## src/rtl/axis_pkg.sv

```systemverilog
// Shared types and width helpers for the AXI-Stream packet FIFO.
// Pointers carry one extra wrap bit so full and empty are told apart by the MSB.
package axis_pkg;

   typedef enum logic [0:0] {
      ACCEPT = 1'b0,
      DROP   = 1'b1
   } axis_fifo_state_e;

   function automatic int keep_width(input int data_w);
      return data_w / 8;
   endfunction

   function automatic int ptr_width(input int depth);
      return $clog2(depth) + 1;
   endfunction

   // Full: wrap bits differ, index bits equal.
   function automatic logic ptr_full(input logic [31:0] wp, input logic [31:0] rp, input int pw);
      logic [31:0] mask;
      logic [31:0] x;
      mask = (32'd1 << pw) - 32'd1;
      x    = (wp ^ rp) & mask;
      return x == (32'd1 << (pw - 1));
   endfunction

   function automatic logic ptr_empty(input logic [31:0] wp, input logic [31:0] rp, input int pw);
      logic [31:0] mask;
      mask = (32'd1 << pw) - 32'd1;
      return ((wp ^ rp) & mask) == 32'd0;
   endfunction

endpackage

```

## src/rtl/axis_fifo_ram.sv

```systemverilog
// Simple dual-port storage: one synchronous write port, one asynchronous read port.
// No reset on the array; pointer logic decides what is valid.
module axis_fifo_ram #(
   parameter int W     = 8,
   parameter int DEPTH = 16,
   parameter int AW    = $clog2(DEPTH)
) (
   input  logic          clk,
   input  logic          we,
   input  logic [AW-1:0] waddr,
   input  logic [W-1:0]  wdata,
   input  logic [AW-1:0] raddr,
   output logic [W-1:0]  rdata
);

   logic [W-1:0] mem [DEPTH];

   always_ff @(posedge clk) begin
      if (we) mem[waddr] <= wdata;
   end

   assign rdata = mem[raddr];

endmodule

```

## src/rtl/axis_fifo_pkt.sv

```systemverilog
// AXI-Stream FIFO with full sideband: FWFT beat mode, or store-and-forward packet
// mode that discards packets too large to ever fit in the buffer.
module axis_fifo_pkt
   import axis_pkg::*;
#(
   parameter int DATA_W      = 32,
   parameter int ID_W        = 1,
   parameter int DEST_W      = 1,
   parameter int USER_W      = 1,
   parameter int DEPTH       = 16,
   parameter int PACKET_MODE = 0
) (
   input  logic                    aclk,
   input  logic                    areset,

   input  logic                    s_axis_tvalid,
   output logic                    s_axis_tready,
   input  logic [DATA_W-1:0]       s_axis_tdata,
   input  logic [DATA_W/8-1:0]     s_axis_tstrb,
   input  logic [DATA_W/8-1:0]     s_axis_tkeep,
   input  logic                    s_axis_tlast,
   input  logic [ID_W-1:0]         s_axis_tid,
   input  logic [DEST_W-1:0]       s_axis_tdest,
   input  logic [USER_W-1:0]       s_axis_tuser,

   output logic                    m_axis_tvalid,
   input  logic                    m_axis_tready,
   output logic [DATA_W-1:0]       m_axis_tdata,
   output logic [DATA_W/8-1:0]     m_axis_tstrb,
   output logic [DATA_W/8-1:0]     m_axis_tkeep,
   output logic                    m_axis_tlast,
   output logic [ID_W-1:0]         m_axis_tid,
   output logic [DEST_W-1:0]       m_axis_tdest,
   output logic [USER_W-1:0]       m_axis_tuser,

   output logic [$clog2(DEPTH):0]  occupancy,
   output logic                    pkt_drop,
   output logic                    full,
   output logic                    empty
);

   localparam int KEEP_W = keep_width(DATA_W);
   localparam int PTR_W  = ptr_width(DEPTH);
   localparam int AW     = PTR_W - 1;
   localparam int BEAT_W = DATA_W + 2 * KEEP_W + 1 + ID_W + DEST_W + USER_W;

   logic [PTR_W-1:0]  wr_ptr;
   logic [PTR_W-1:0]  rd_ptr;
   logic [PTR_W-1:0]  wr_commit;
   axis_fifo_state_e  state;
   logic              ready_en;

   logic              push;
   logic              pop;
   logic              wr_en;
   logic              full_w;
   logic              empty_w;
   logic              drop_trig;
   logic [BEAT_W-1:0] wbeat;
   logic [BEAT_W-1:0] rbeat;

   assign full_w  = ptr_full(32'(wr_ptr), 32'(rd_ptr), PTR_W);
   assign empty_w = ptr_empty(32'(wr_ptr), 32'(rd_ptr), PTR_W);

   // Buffer full with no complete packet inside: this packet can never fit.
   assign drop_trig = (PACKET_MODE != 0) && !areset && (state == ACCEPT) &&
                      full_w && (wr_commit == rd_ptr);

   // ready_en holds tready low for the cycle following a reset edge.
   assign s_axis_tready = ready_en && ((state == DROP) || !full_w);
   assign m_axis_tvalid = (PACKET_MODE != 0) ? (rd_ptr != wr_commit) : !empty_w;

   assign push  = s_axis_tvalid && s_axis_tready;
   assign pop   = m_axis_tvalid && m_axis_tready;
   assign wr_en = push && (state == ACCEPT);

   assign occupancy = wr_ptr - rd_ptr;
   assign full      = full_w;
   assign empty     = empty_w;
   assign pkt_drop  = drop_trig;

   assign wbeat = {s_axis_tdata, s_axis_tstrb, s_axis_tkeep, s_axis_tlast,
                   s_axis_tid, s_axis_tdest, s_axis_tuser};
   assign {m_axis_tdata, m_axis_tstrb, m_axis_tkeep, m_axis_tlast,
           m_axis_tid, m_axis_tdest, m_axis_tuser} = rbeat;

   always_ff @(posedge aclk) begin
      if (areset) begin
         wr_ptr    <= '0;
         rd_ptr    <= '0;
         wr_commit <= '0;
         state     <= ACCEPT;
         ready_en  <= 1'b0;
      end else begin
         ready_en <= 1'b1;
         if (drop_trig) begin
            // Rewind over the partial packet; its remaining beats are swallowed in DROP.
            wr_ptr <= wr_commit;
            state  <= DROP;
         end else if (wr_en) begin
            wr_ptr <= wr_ptr + 1'b1;
            if (s_axis_tlast) wr_commit <= wr_ptr + 1'b1;
         end
         if ((state == DROP) && push && s_axis_tlast) state <= ACCEPT;
         if (pop) rd_ptr <= rd_ptr + 1'b1;
      end
   end

   axis_fifo_ram #(
      .W     (BEAT_W),
      .DEPTH (DEPTH),
      .AW    (AW)
   ) u_ram (
      .clk   (aclk),
      .we    (wr_en),
      .waddr (wr_ptr[AW-1:0]),
      .wdata (wbeat),
      .raddr (rd_ptr[AW-1:0]),
      .rdata (rbeat)
   );

endmodule

```

## config.mk

```make
export PLATFORM = ihp-sg13g2
export DESIGN_NAME = axis_fifo_pkt
export DESIGN_NICKNAME = d
export VERILOG_FILES = /design/src/rtl/axis_pkg.sv /design/src/rtl/axis_fifo_ram.sv /design/src/rtl/axis_fifo_pkt.sv
export SDC_FILE = /design/constraint.sdc
export NUM_CORES = 1
export LEC_CHECK = 0
export BUFFER_PORTS_ARGS = -buffer_cell sg13g2_buf_2
export CAP_MARGIN = 20
export CORE_ASPECT_RATIO = 1.4
export CORE_MARGIN = 20
export CORE_UTILIZATION = 55
export DETAILED_ROUTE_END_ITERATION = 12
export GPL_ROUTABILITY_DRIVEN = 0
export GPL_TIMING_DRIVEN = 1
export PLACE_DENSITY = 0.8
export SYNTH_ARGS = -nofsm -noshare
export SYNTH_HDL_FRONTEND = slang
export SYNTH_SLANG_ARGS = --single-unit
```

## constraint.sdc

```tcl
create_clock -name aclk -period 1.7 [get_ports aclk]
set_input_delay 0.34 -clock aclk [delete_from_list [all_inputs] [get_ports aclk]]
set_output_delay 0.34 -clock aclk [all_outputs]
set_load 0.03 [all_outputs]
```

==> summary.txt, run 1 <==
Status
  • Outcome: complete, but fails checks
  • Violated checks: fanout limit, setup timing

STA
  • Setup TNS: -2.783 ns
  • Final critical delay including setup and external delays: between 1.5 and 2 ns
  • Count of endpoints failing hold in the final timing report: 0
  • Number of max-fanout violations in the final report: 1
  • Setup violators final: 41
  • Slew Limit Headroom: 89.13%
  • Final worst-path cycle share: 107.2%
  • Fmax: 548.7 MHz
  • Crit path setup slack, layout: -0.1226 ns
  • Clock Skews: between 0.01 and 0.015 ns
  • Setup repair after global routing missed its margin: true
  • Worst Tran Pin Value: about 0.27 ns
  • Final Max Tran Viols: 0

CTS
  • Total CTS buffers: 107
  • Maximum count of clock buffers along a single path: 3
  • Post-CTS clock slew at the launch and capture registers of the worst setup and hold paths: ~0.030 ns
  • Root buffer cell: sg13g2_buf_16
  • Total of hold buffers inserted after clock tree synthesis: 0
  • Later-pin clock latency in the skew report: around 0.34 ns
  • Clock sink count: 719
  • CTS tree: done
  • CTS HTree Levels: 4

Global routing
  • Wire length of the first global-routing pass: between 150,000 and 200,000 um
  • Remaining Overflow, GRT: 0
  • Maximum number of pins on one net before global-route repair: 17
  • GR Util All Layers: roughly a tenth
  • Via count of the first global-routing pass: a little over 20,000
  • Initial antenna violation count: 0

Setup path
  • Endpoint kind of the worst setup timing path: output pin
  • Worst path arrival time: ~1.5 ns
  • Sort of element at the start of the critical path: flip-flop
  • Setup Crit Path Kind: reg2out
  • Largest driver fanout on the critical path: 8
  • CP Data Required Time: roughly 1.4 ns
  • Number of cells traversed by the worst register-to-register path: 11

Synthesis
  • YS warnings: 1
  • Sequential cell area fraction in the yosys report: between 50% and 60%
  • Cells after Synth: about 2,000
  • Syn Std Cell Area: a little over 60,000 sq um
  • Avg Inst Size Synth: 31.20 sq um
  • Yosys cell types: 33
  • Share of the synthesized area in the top cell type: a little under three fifths
  • Library cell occupying the most area in the post-synthesis netlist: sg13g2_dfrbpq_1
  • Top_reg_cell synth: sg13g2_dfrbpq_1
  • Top cells by area, synth: sg13g2_dfrbpq_1 (57%), sg13g2_mux2_1 (21%), sg13g2_mux4_1 (14%)
  • Seq cells post-synth: 719

Detailed routing
  • Number of iterations in the first detailed-routing pass: 4
  • First-iteration detailed-routing DRC count: about 1,000
  • Final routed wire length divided by cell count: 38.65 um
  • Total Wirelength: roughly 120,000 um
  • Antenna-violating nets left: 0
  • Count of unresolved DRC violations after routing: 0
  • Routed via count: slightly below 20,000
  • Average vias per placed instance: 6.352

Power
  • Combinational group share of total power: ~8.0%
  • Highest ir drop seen on vdd: 0.01077 V
  • Power density relative to cell area: ~560 nW/um^2
  • Net switching share of the total power: between 10% and 20%
  • Total power: ~0.042 W
  • Power Internal: between 0.03 and 0.04 W
  • Sequential group share of total power: 57.5%
  • Relative contribution of the clock network to total power: ~35%
  • Net switching power figure: just under 0.007 W
  • Standby leakage power: a little under 3000 nW

Cells and area
  • Ratio of cells with drive above 1 in the final layout: between 15 and 20%
  • Sequential cell area in the final layout: ~35,000 sq um
  • Antenna diodes: 0
  • Area growth from synthesis to final layout: 21.23%
  • Fin util: 67.37%
  • Count of nets after finishing: just over 3,000
  • Post-Layout Inst Area: ~75,000 sq um
  • Area of the multi-input gates: 22,200 sq um
  • Highest-count cells in the layout ignoring fill and taps: sg13g2_tiehi (719), sg13g2_dfrbpq_1 (713), sg13g2_mux2_1 (705), sg13g2_mux4_1 (220), sg13g2_buf_1 (155)
  • Most common library cell in the layout ignoring fill and taps: sg13g2_tiehi
  • Fillers: 4,377

Hold path
  • Worst Hold Path Cells: 2
  • Path class of the lowest-slack min-delay path: in2reg

Die
  • Number of well taps: 0
  • Total Die Area: ~140,000 sq um
  • Standard-cell row count: 104
  • I/O Pins: ~100
  • DIE HEIGHT: ~440 um
  • Core Footprint: between 100,000 and 150,000 sq um
  • Floorplan die width: 323.5 um
  • Effective utilization at floorplan: a little under three fifths

Placed design
  • Port-buffer cells: 100
  • HPWL after detailed placement: ~85,000 um
  • Placement Cell Area: 67,030 sq um
  • Worst slack after detailed placement: -0.005966 ns

Flow run
  • Number of maximum-capacitance violations: 0
-- final cells by class --
cell class                 count  share of cell area [%]
clock buffer                 113                   6.834
clock inverter                 1                0.007257
inverter                       8                  0.1089
multi-input combinational   1015                   29.59
sequential                   719                   46.98
tie                          720                   6.967
timing repair buffer         473                   9.512
-- flip-flops by register name (all words and copies together), names as in the netlist, named ones only --
name       cells
ready_en       1
wr_ptr         5
u_ram.mem    704
rd_ptr         5
-- cell families after synthesis --
kind of cell	count (synthesis)	synth area share [%]
mux	925	34.22
flops	719	56.93
buf+inv	247	7.223
simple gates	54	0.8945
compound gates	20	0.3285
xor+xnor	16	0.3754
other cells	2	0.02346
-- worst max-delay path, stage by stage (launching register included) --
cell and delay (ns):
sg13g2_dfrbpq_2 0.22, sg13g2_buf_16 0.10, sg13g2_buf_8 0.07, sg13g2_buf_16 0.08
sg13g2_mux4_1 0.25, sg13g2_mux4_1 0.30, sg13g2_buf_8 0.12
-- worst paths after layout --
check                                                 from                          to  slack (ns)
worst max register to register      rd_ptr[0]$_SDFFE_PP0P_  u_ram.mem[4][26]$_DFFE_PP_        0.01
worst min-delay path                                areset                   flip-flop        0.17
worst max-delay path                             flip-flop            m_axis_tdata[28]       -0.12
worst min register to register  u_ram.mem[6][41]$_DFFE_PP_  u_ram.mem[6][41]$_DFFE_PP_        0.31
-- metrics by stage --
step	cells	hold slack, ns
3_5_place_dp	2884	0.3092
3_3_place_gp	2884	0.3079
6_report	3049	0.1683
2_1_floorplan	2701	0.2985
4_1_cts	3015	0.1011
5_1_grt	3049	0.1028
-- cells in the mapped netlist (2+ instances only) --
master and count:
sg13g2_buf_4 7, sg13g2_nand4_1 5, sg13g2_and2_1 2, sg13g2_inv_2 2, sg13g2_nand2_1 6, sg13g2_dfrbpq_1 719
sg13g2_a21o_1 3, sg13g2_or3_1 3, sg13g2_nand2b_1 4, sg13g2_a21oi_1 12, sg13g2_buf_8 27, sg13g2_mux4_1 220
sg13g2_nor4_2 3, sg13g2_nor2_1 14, sg13g2_buf_2 18, sg13g2_buf_1 131, sg13g2_buf_16 56, sg13g2_o21ai_1 3
sg13g2_nand2_2 2, sg13g2_nand3_1 6, sg13g2_nor2b_1 3, sg13g2_inv_1 5, sg13g2_nor3_2 4, sg13g2_mux2_1 705
sg13g2_xnor2_1 15
-- power groups by stage --
stage	Clock (W)	Combinational (W)	Sequential (W)
3_5_place_dp	0	0.00280	0.0245
5_1_grt	0.0152	0.00360	0.0244
6_report	0.0146	0.00338	0.0243
4_1_cts	0.0146	0.00318	0.0243
3_3_place_gp	0	0.00275	0.0244
2_1_floorplan	0	0.00209	0.0243
-- routing by layer --
layer / track usage, % / share of wire [%] / wire length [um]
Metal5: 0 / 0 / 0
Metal4: 0.2838 / 2.9 / 3369
Metal3: 15.36 / 40 / 46750
Metal2: 28.18 / 57 / 67720
-- repair_timing --
| item | 4_1_cts | 5_1_grt |
|---|---|---|
| pin swaps | 4 | 9 |
| endpoints found under the setup margin | 61 | 257 |
| resized for setup | 203 | 101 |
| setup buffers | 17 | 34 |
(Power assumes the default switching activity.)
==> run 2, diff against run 1 <==
==> constraint.sdc (replaced) <==
create_clock -name aclk -period 1.8 [get_ports aclk]
set_input_delay 0.36 -clock aclk [delete_from_list [all_inputs] [get_ports aclk]]
set_output_delay 0.36 -clock aclk [all_outputs]
set_load 0.1 [all_outputs]
==> run 2 against run 1 <==
Compared with the run above: the run still ends with fanout limit, setup timing unresolved; die area unchanged; core utilization increased by 0.77 points; clock skew increased by 0.0035 ns; setup slack improved by 0.049 ns; critical endpoint is now m_axis_tdata[13]; largest cell class unchanged; largest power group unchanged; highest routed layer is now Metal5.
==> summary.txt, run 2 (synthesized netlist as in run 1, its figures left out) <==
Global routing
  • Initial antenna violation count: 0
  • GR Util All Layers: 10.25%
  • Wire length of the first global-routing pass: 166,400 um
  • Maximum number of pins on one net before global-route repair: 17
  • Remaining Overflow, GRT: 0
  • Via count of the first global-routing pass: about 21,000

Setup path
  • Worst-path cell chain: buf_16 > buf_16 > buf_16 > mux4_1 > mux4_1 > buf_16
  • Top Family by Delay on Critical Path: multiplexers
  • Sort of element at the start of the critical path: flip-flop
  • Worst path max stage delay: about 0.30 ns
  • Endpoint kind of the worst setup timing path: output pin
  • Setup Crit Path Kind: reg2out
  • CP Data Required Time: ~1.4 ns
  • Worst path arrival time: 1.51 ns
  • Buf/Inv on CP: 4
  • Most common cell on crit path: sg13g2_buf_16
  • Largest driver fanout on the critical path: 8
  • Cell type of the slowest stage on the worst timing path: sg13g2_mux4_1

Die
  • Total Die Area: 141,300 sq um
  • Number of well taps: 0
  • I/O Pins: 102
  • Standard-cell row count: around 100
  • DIE HEIGHT: 436.8 um
  • Core Footprint: between 100,000 and 150,000 sq um
  • Effective utilization at floorplan: 55.57%
  • Floorplan die width: approximately 320 um

Cells and area
  • Post-Layout Inst Area: ~76,000 sq um
  • Highest-count cells in the layout ignoring fill and taps: sg13g2_tiehi (719), sg13g2_dfrbpq_1 (711), sg13g2_mux2_1 (705), sg13g2_mux4_1 (220), sg13g2_buf_16 (193)
  • Antenna diodes: 0
  • Ratio of cells with drive above 1 in the final layout: around 15%
  • Area growth from synthesis to final layout: 22.61%
  • Register bank with the most flops: u_ram.mem
  • Most common library cell in the layout ignoring fill and taps: sg13g2_tiehi
  • Number of flip-flops under the largest register name: slightly above 700
  • Registers with the highest flip-flop counts: u_ram.mem (704), rd_ptr (5), wr_ptr (5)
  • Count of nets after finishing: a little over 3,000

STA
  • Count of endpoints failing hold in the final timing report: 0
  • Fmax: approximately 530 MHz
  • Final critical delay including setup and external delays: around 1.9 ns
  • Clock Skews: around 0.014 ns
  • Crit path setup slack, layout: -0.07368 ns
  • Worst Tran Pin Value: between 0.2 and 0.3 ns
  • Final Max Tran Viols: 0
  • Setup repair after global routing missed its margin: true
  • Final worst-path cycle share: 104.1%
  • Number of max-fanout violations in the final report: 1
  • Slew Limit Headroom: between 80 and 90%
  • Setup violators final: 43

Detailed routing
  • Antenna-violating nets left: 0
  • Routed via count: around 19,000
  • Count of unresolved DRC violations after routing: 0
  • Total Wirelength: about 110,000 um
  • First-iteration detailed-routing DRC count: 1,073
  • Average vias per placed instance: 6.223
  • Top Layer Used: Metal5
  • Metal4 WL post-DR: approximately 1900 um
  • Wire length on Metal2: 64,280 um
  • Final routed wire length divided by cell count: ~37 um
  • Number of iterations in the first detailed-routing pass: 5
  • Total length of routed Metal3 wires: 46,200 um

Power
  • Power density relative to cell area: ~540 nW/um^2
  • Net switching power figure: about 0.007 W
  • Power Internal: 0.03408 W
  • Highest ir drop seen on vdd: between 0.01 and 0.015 V
  • Combinational group share of total power: 10.8%
  • Net switching share of the total power: around 17%
  • Sequential group share of total power: 55.8%
  • Standby leakage power: between 2000 and 3000 nW
  • Total power: slightly above 0.04 W
  • Relative contribution of the clock network to total power: around 33%

CTS
  • CTS HTree Levels: 4
  • Post-CTS clock slew at the launch and capture registers of the worst setup and hold paths: ~0.02 ns
  • CTS tree: done
  • Root buffer cell: sg13g2_buf_16
  • Total CTS buffers: around 110
  • Maximum count of clock buffers along a single path: 3
  • Total of hold buffers inserted after clock tree synthesis: 0
  • Clock sink count: 719
  • Later-pin clock latency in the skew report: about 0.34 ns

Status
  • Outcome: complete, but fails checks
  • Violated checks: fanout limit, setup timing

Placed design
  • Worst slack after detailed placement: roughly 0.09 ns
  • Port-buffer cells: 100
  • HPWL after detailed placement: roughly 81,000 um
  • Placement Cell Area: 68,740 sq um

Flow run
  • Number of maximum-capacitance violations: 0

Hold path
  • Path class of the lowest-slack min-delay path: in2reg
[run 2: repair_timing]
action / in CTS / in global routing
gates resized for setup: 121 / 58
pin swaps: 11 / 14
endpoints found under the setup margin: 52 / 123
setup buffers: 23 / 27
hold endpoints to repair: 0 / 0
[run 2: final timing paths]
| path | slack, ns | start | endpoint | cells past startpoint |
|---|---|---|---|---|
| max | -0.07 | flip-flop | m_axis_tdata[13] | 6 |
| min | 0.21 | areset | wr_ptr[1]$_SDFFE_PP0P_ | 2 |
| max reg2reg | 0.06 | wr_ptr[1]$_SDFFE_PP0P_ | u_ram.mem[5][38]$_DFFE_PP_ | 9 |
| min reg2reg | 0.31 | u_ram.mem[14][25]$_DFFE_PP_ | u_ram.mem[14][25]$_DFFE_PP_ | 1 |
[run 2: stage by stage]
step | utilization, % | TNS [ns] | std cells | hold slack, ns
after floorplan | - | 0 | 2701 | 0.2985
after global placement | 61.74 | 0 | 2896 | 0.3076
after detailed placement | 61.74 | 0 | 2896 | 0.3092
after CTS | 67.48 | -6.033 | 3032 | 0.1471
after global routing | 68.14 | -9.064 | 3058 | 0.1389
final | 68.14 | -1.499 | 3058 | 0.2093
[run 2: power groups by stage]
stage	clock network [W]	registers (W)	logic, W
after floorplan	0	0.0230	0.00268
after global placement	0	0.0231	0.00420
after detailed placement	0	0.0231	0.00423
after CTS	0.0138	0.0230	0.00438
after global routing	0.0143	0.0230	0.00466
final	0.0138	0.0230	0.00445
[run 2: area by class of cell]
class / instances / area (sq um)
clock inverters: 1 / 5.443
inverters: 8 / 81.65
repair buffers: 482 / 7994
fillers: 4324 / 35470
clock buffers: 113 / 5126
flip-flops and latches: 719 / 35240
multi-input cells: 1015 / 22190
tie cells: 720 / 5225
[run 2: per-layer routing]
metal,GRT usage [%],vias to the layer above
Metal1,-,9615
Metal2,26.59,9116
Metal3,15.42,294
Metal4,0.03286,4
Metal5,0,-
==> run 3, diff against run 2 <==
CORE_UTILIZATION = 40   (was 55)
PLACE_DENSITY = 0.62   (was 0.8)
==> run 3 against run 2 <==
Compared with the run above: sequential share of layout area is 0.070 points lower; wire length is 2.1% higher; largest cell class unchanged; the flow still finishes with violations (fanout limit, setup timing); largest power group unchanged; critical endpoint is now m_axis_tdata[17]; first-iteration DRC count is 29% lower.
==> summary.txt, run 3 (synthesized netlist as in run 1, its figures left out) <==
Cells and area
  • Ratio of cells with drive above 1 in the final layout: 14.62%
  • Count of nets after finishing: between 3,000 and 4,000
  • Fillers: approximately 8,000
  • Registers with the highest flip-flop counts: u_ram.mem (704), rd_ptr (5), wr_ptr (5)
  • Area growth from synthesis to final layout: 22.80%
  • Most common library cell in the layout ignoring fill and taps: sg13g2_tiehi
  • Number of flip-flops under the largest register name: roughly 700
  • Highest-count cells in the layout ignoring fill and taps: sg13g2_tiehi (719), sg13g2_dfrbpq_1 (710), sg13g2_mux2_1 (705), sg13g2_mux4_1 (220), sg13g2_buf_16 (191)
  • Register bank with the most flops: u_ram.mem
  • Post-Layout Inst Area: approximately 76,000 sq um

STA
  • Crit path setup slack, layout: -0.1200 ns
  • Final critical delay including setup and external delays: roughly 1.9 ns
  • Final worst-path cycle share: 106.7%
  • Hold slack final: roughly 0.2 ns
  • Worst Tran Pin Value: 0.3546 ns
  • Slew Limit Headroom: between 80% and 90%
  • Clock Skews: about 0.011 ns
  • Final Max Tran Viols: 0
  • Number of max-fanout violations in the final report: 1
  • Setup repair after global routing missed its margin: true
  • Count of endpoints failing hold in the final timing report: 0
  • Setup violators final: 44
  • Fmax: 520.8 MHz

CTS
  • CTS HTree Levels: 4
  • Clock sink count: between 700 and 800
  • Maximum count of clock buffers along a single path: 3
  • Later-pin clock latency in the skew report: 0.35 ns
  • CTS tree: done
  • Root buffer cell: sg13g2_buf_16
  • Post-CTS clock slew at the launch and capture registers of the worst setup and hold paths: ~0.020 ns
  • Total CTS buffers: 107
  • Total of hold buffers inserted after clock tree synthesis: 0

Global routing
  • Initial antenna violation count: 0
  • Remaining Overflow, GRT: 0
  • GR Util All Layers: 7.883%
  • Wire length of the first global-routing pass: between 150,000 and 200,000 um
  • Maximum number of pins on one net before global-route repair: 17
  • Via count of the first global-routing pass: slightly above 20,000

Die
  • Standard-cell row count: between 100 and 150
  • Core Footprint: ~150,000 sq um
  • DIE HEIGHT: ~500 um
  • I/O Pins: ~100
  • Number of well taps: 0
  • Total Die Area: 188,200 sq um
  • Effective utilization at floorplan: roughly 40%
  • Floorplan die width: 372.4 um

Power
  • Standby leakage power: between 5000 and 6000 nW
  • Highest ir drop seen on vdd: 0.007449 V
  • Power density relative to cell area: 542.6 nW/um^2

Placed design
  • Port-buffer cells: 100
  • Placement Cell Area: 68,870 sq um
  • HPWL after detailed placement: ~85,000 um

Hold path
  • Path class of the lowest-slack min-delay path: in2reg

Status
  • Outcome: complete, but fails checks
  • Violated checks: fanout limit, setup timing

Detailed routing
  • Antenna-violating nets left: 0
  • Routed via count: roughly 18,000
  • Total Wirelength: 114,800 um
  • Number of iterations in the first detailed-routing pass: 4
  • First-iteration detailed-routing DRC count: 759
  • Count of unresolved DRC violations after routing: 0
  • Final routed wire length divided by cell count: around 38 um
  • Average vias per placed instance: about 6

Setup path
  • Setup Crit Path Kind: reg2out
  • Endpoint kind of the worst setup timing path: output pin
  • Sort of element at the start of the critical path: flip-flop
  • CP Data Required Time: between 1 and 1.5 ns
  • Worst path arrival time: between 1.5 and 2 ns
  • Largest driver fanout on the critical path: 8

Flow run
  • Number of maximum-capacitance violations: 0
run 3: changes by cell type in the layout (fill, tap and decap cells not counted), sizes merged:
cell       change
antennanp      +1
run 3: area by class of cell:
type	count	area, sq um	share of cell area (%)
flip-flops and latches	719	35240	46.38
multi-input cells	1015	22200	29.22
repair buffers	482	8094	10.65
tie cells	720	5225	6.878
clock buffers	113	5126	6.746
inverters	8	81.65	0.1075
clock inverters	1	5.443	0.007164
diodes	1	5.443	0.007164
run 3: power breakdown:
group          internal, W  switching (W)
clock              0.00911        0.00475
combinational      0.00229        0.00213
sequential          0.0227       0.000275
run 3: layer usage:
layer	vias up	wire length, um	global-route usage, %
Metal5	-	0	0
Metal4	0	1007	0
Metal3	123	47190	12.00
Metal2	8608	66570	20.29
Metal1	9622	-	-
run 3: worst max-delay path, stage by stage (launching register included):
cell             delay [ns]
sg13g2_dfrbpq_2        0.23
sg13g2_buf_16          0.11
sg13g2_buf_16          0.09
sg13g2_buf_1           0.09
sg13g2_mux4_1          0.24
sg13g2_mux4_1          0.30
sg13g2_buf_16          0.13
run 3: final timing paths:
check             cells after the start                          end  slack, ns                        start
setup / recovery                      6             m_axis_tdata[17]      -0.12                    flip-flop
hold / removal                        2       rd_ptr[0]$_SDFFE_PP0P_       0.20                       areset
setup reg to reg                     11   u_ram.mem[4][17]$_DFFE_PP_       0.10       rd_ptr[2]$_SDFFE_PP0P_
hold reg to reg                       1  u_ram.mem[11][26]$_DFFE_PP_       0.31  u_ram.mem[11][26]$_DFFE_PP_
run 3: per-stage QoR:
step,power [W],TNS (ns),cells,setup slack [ns],util [%]
CTS,0.04135,-6.648,3018,-0.2077,48.94
detailed placement,0.02739,0,2896,0.07794,44.96
floorplan,0.02568,0,2701,0.05264,-
global placement,0.02734,0,2896,0.07636,44.96
finish,0.04122,-2.419,3059,-0.1200,49.60
global route,0.04219,-9.613,3058,-0.2670,49.60
run 3: what timing repair did:
action                     CTS  global route
resized for setup          117            59
setup endpoints to repair   51            64
pin swaps                    6             7
setup buffers                8            40
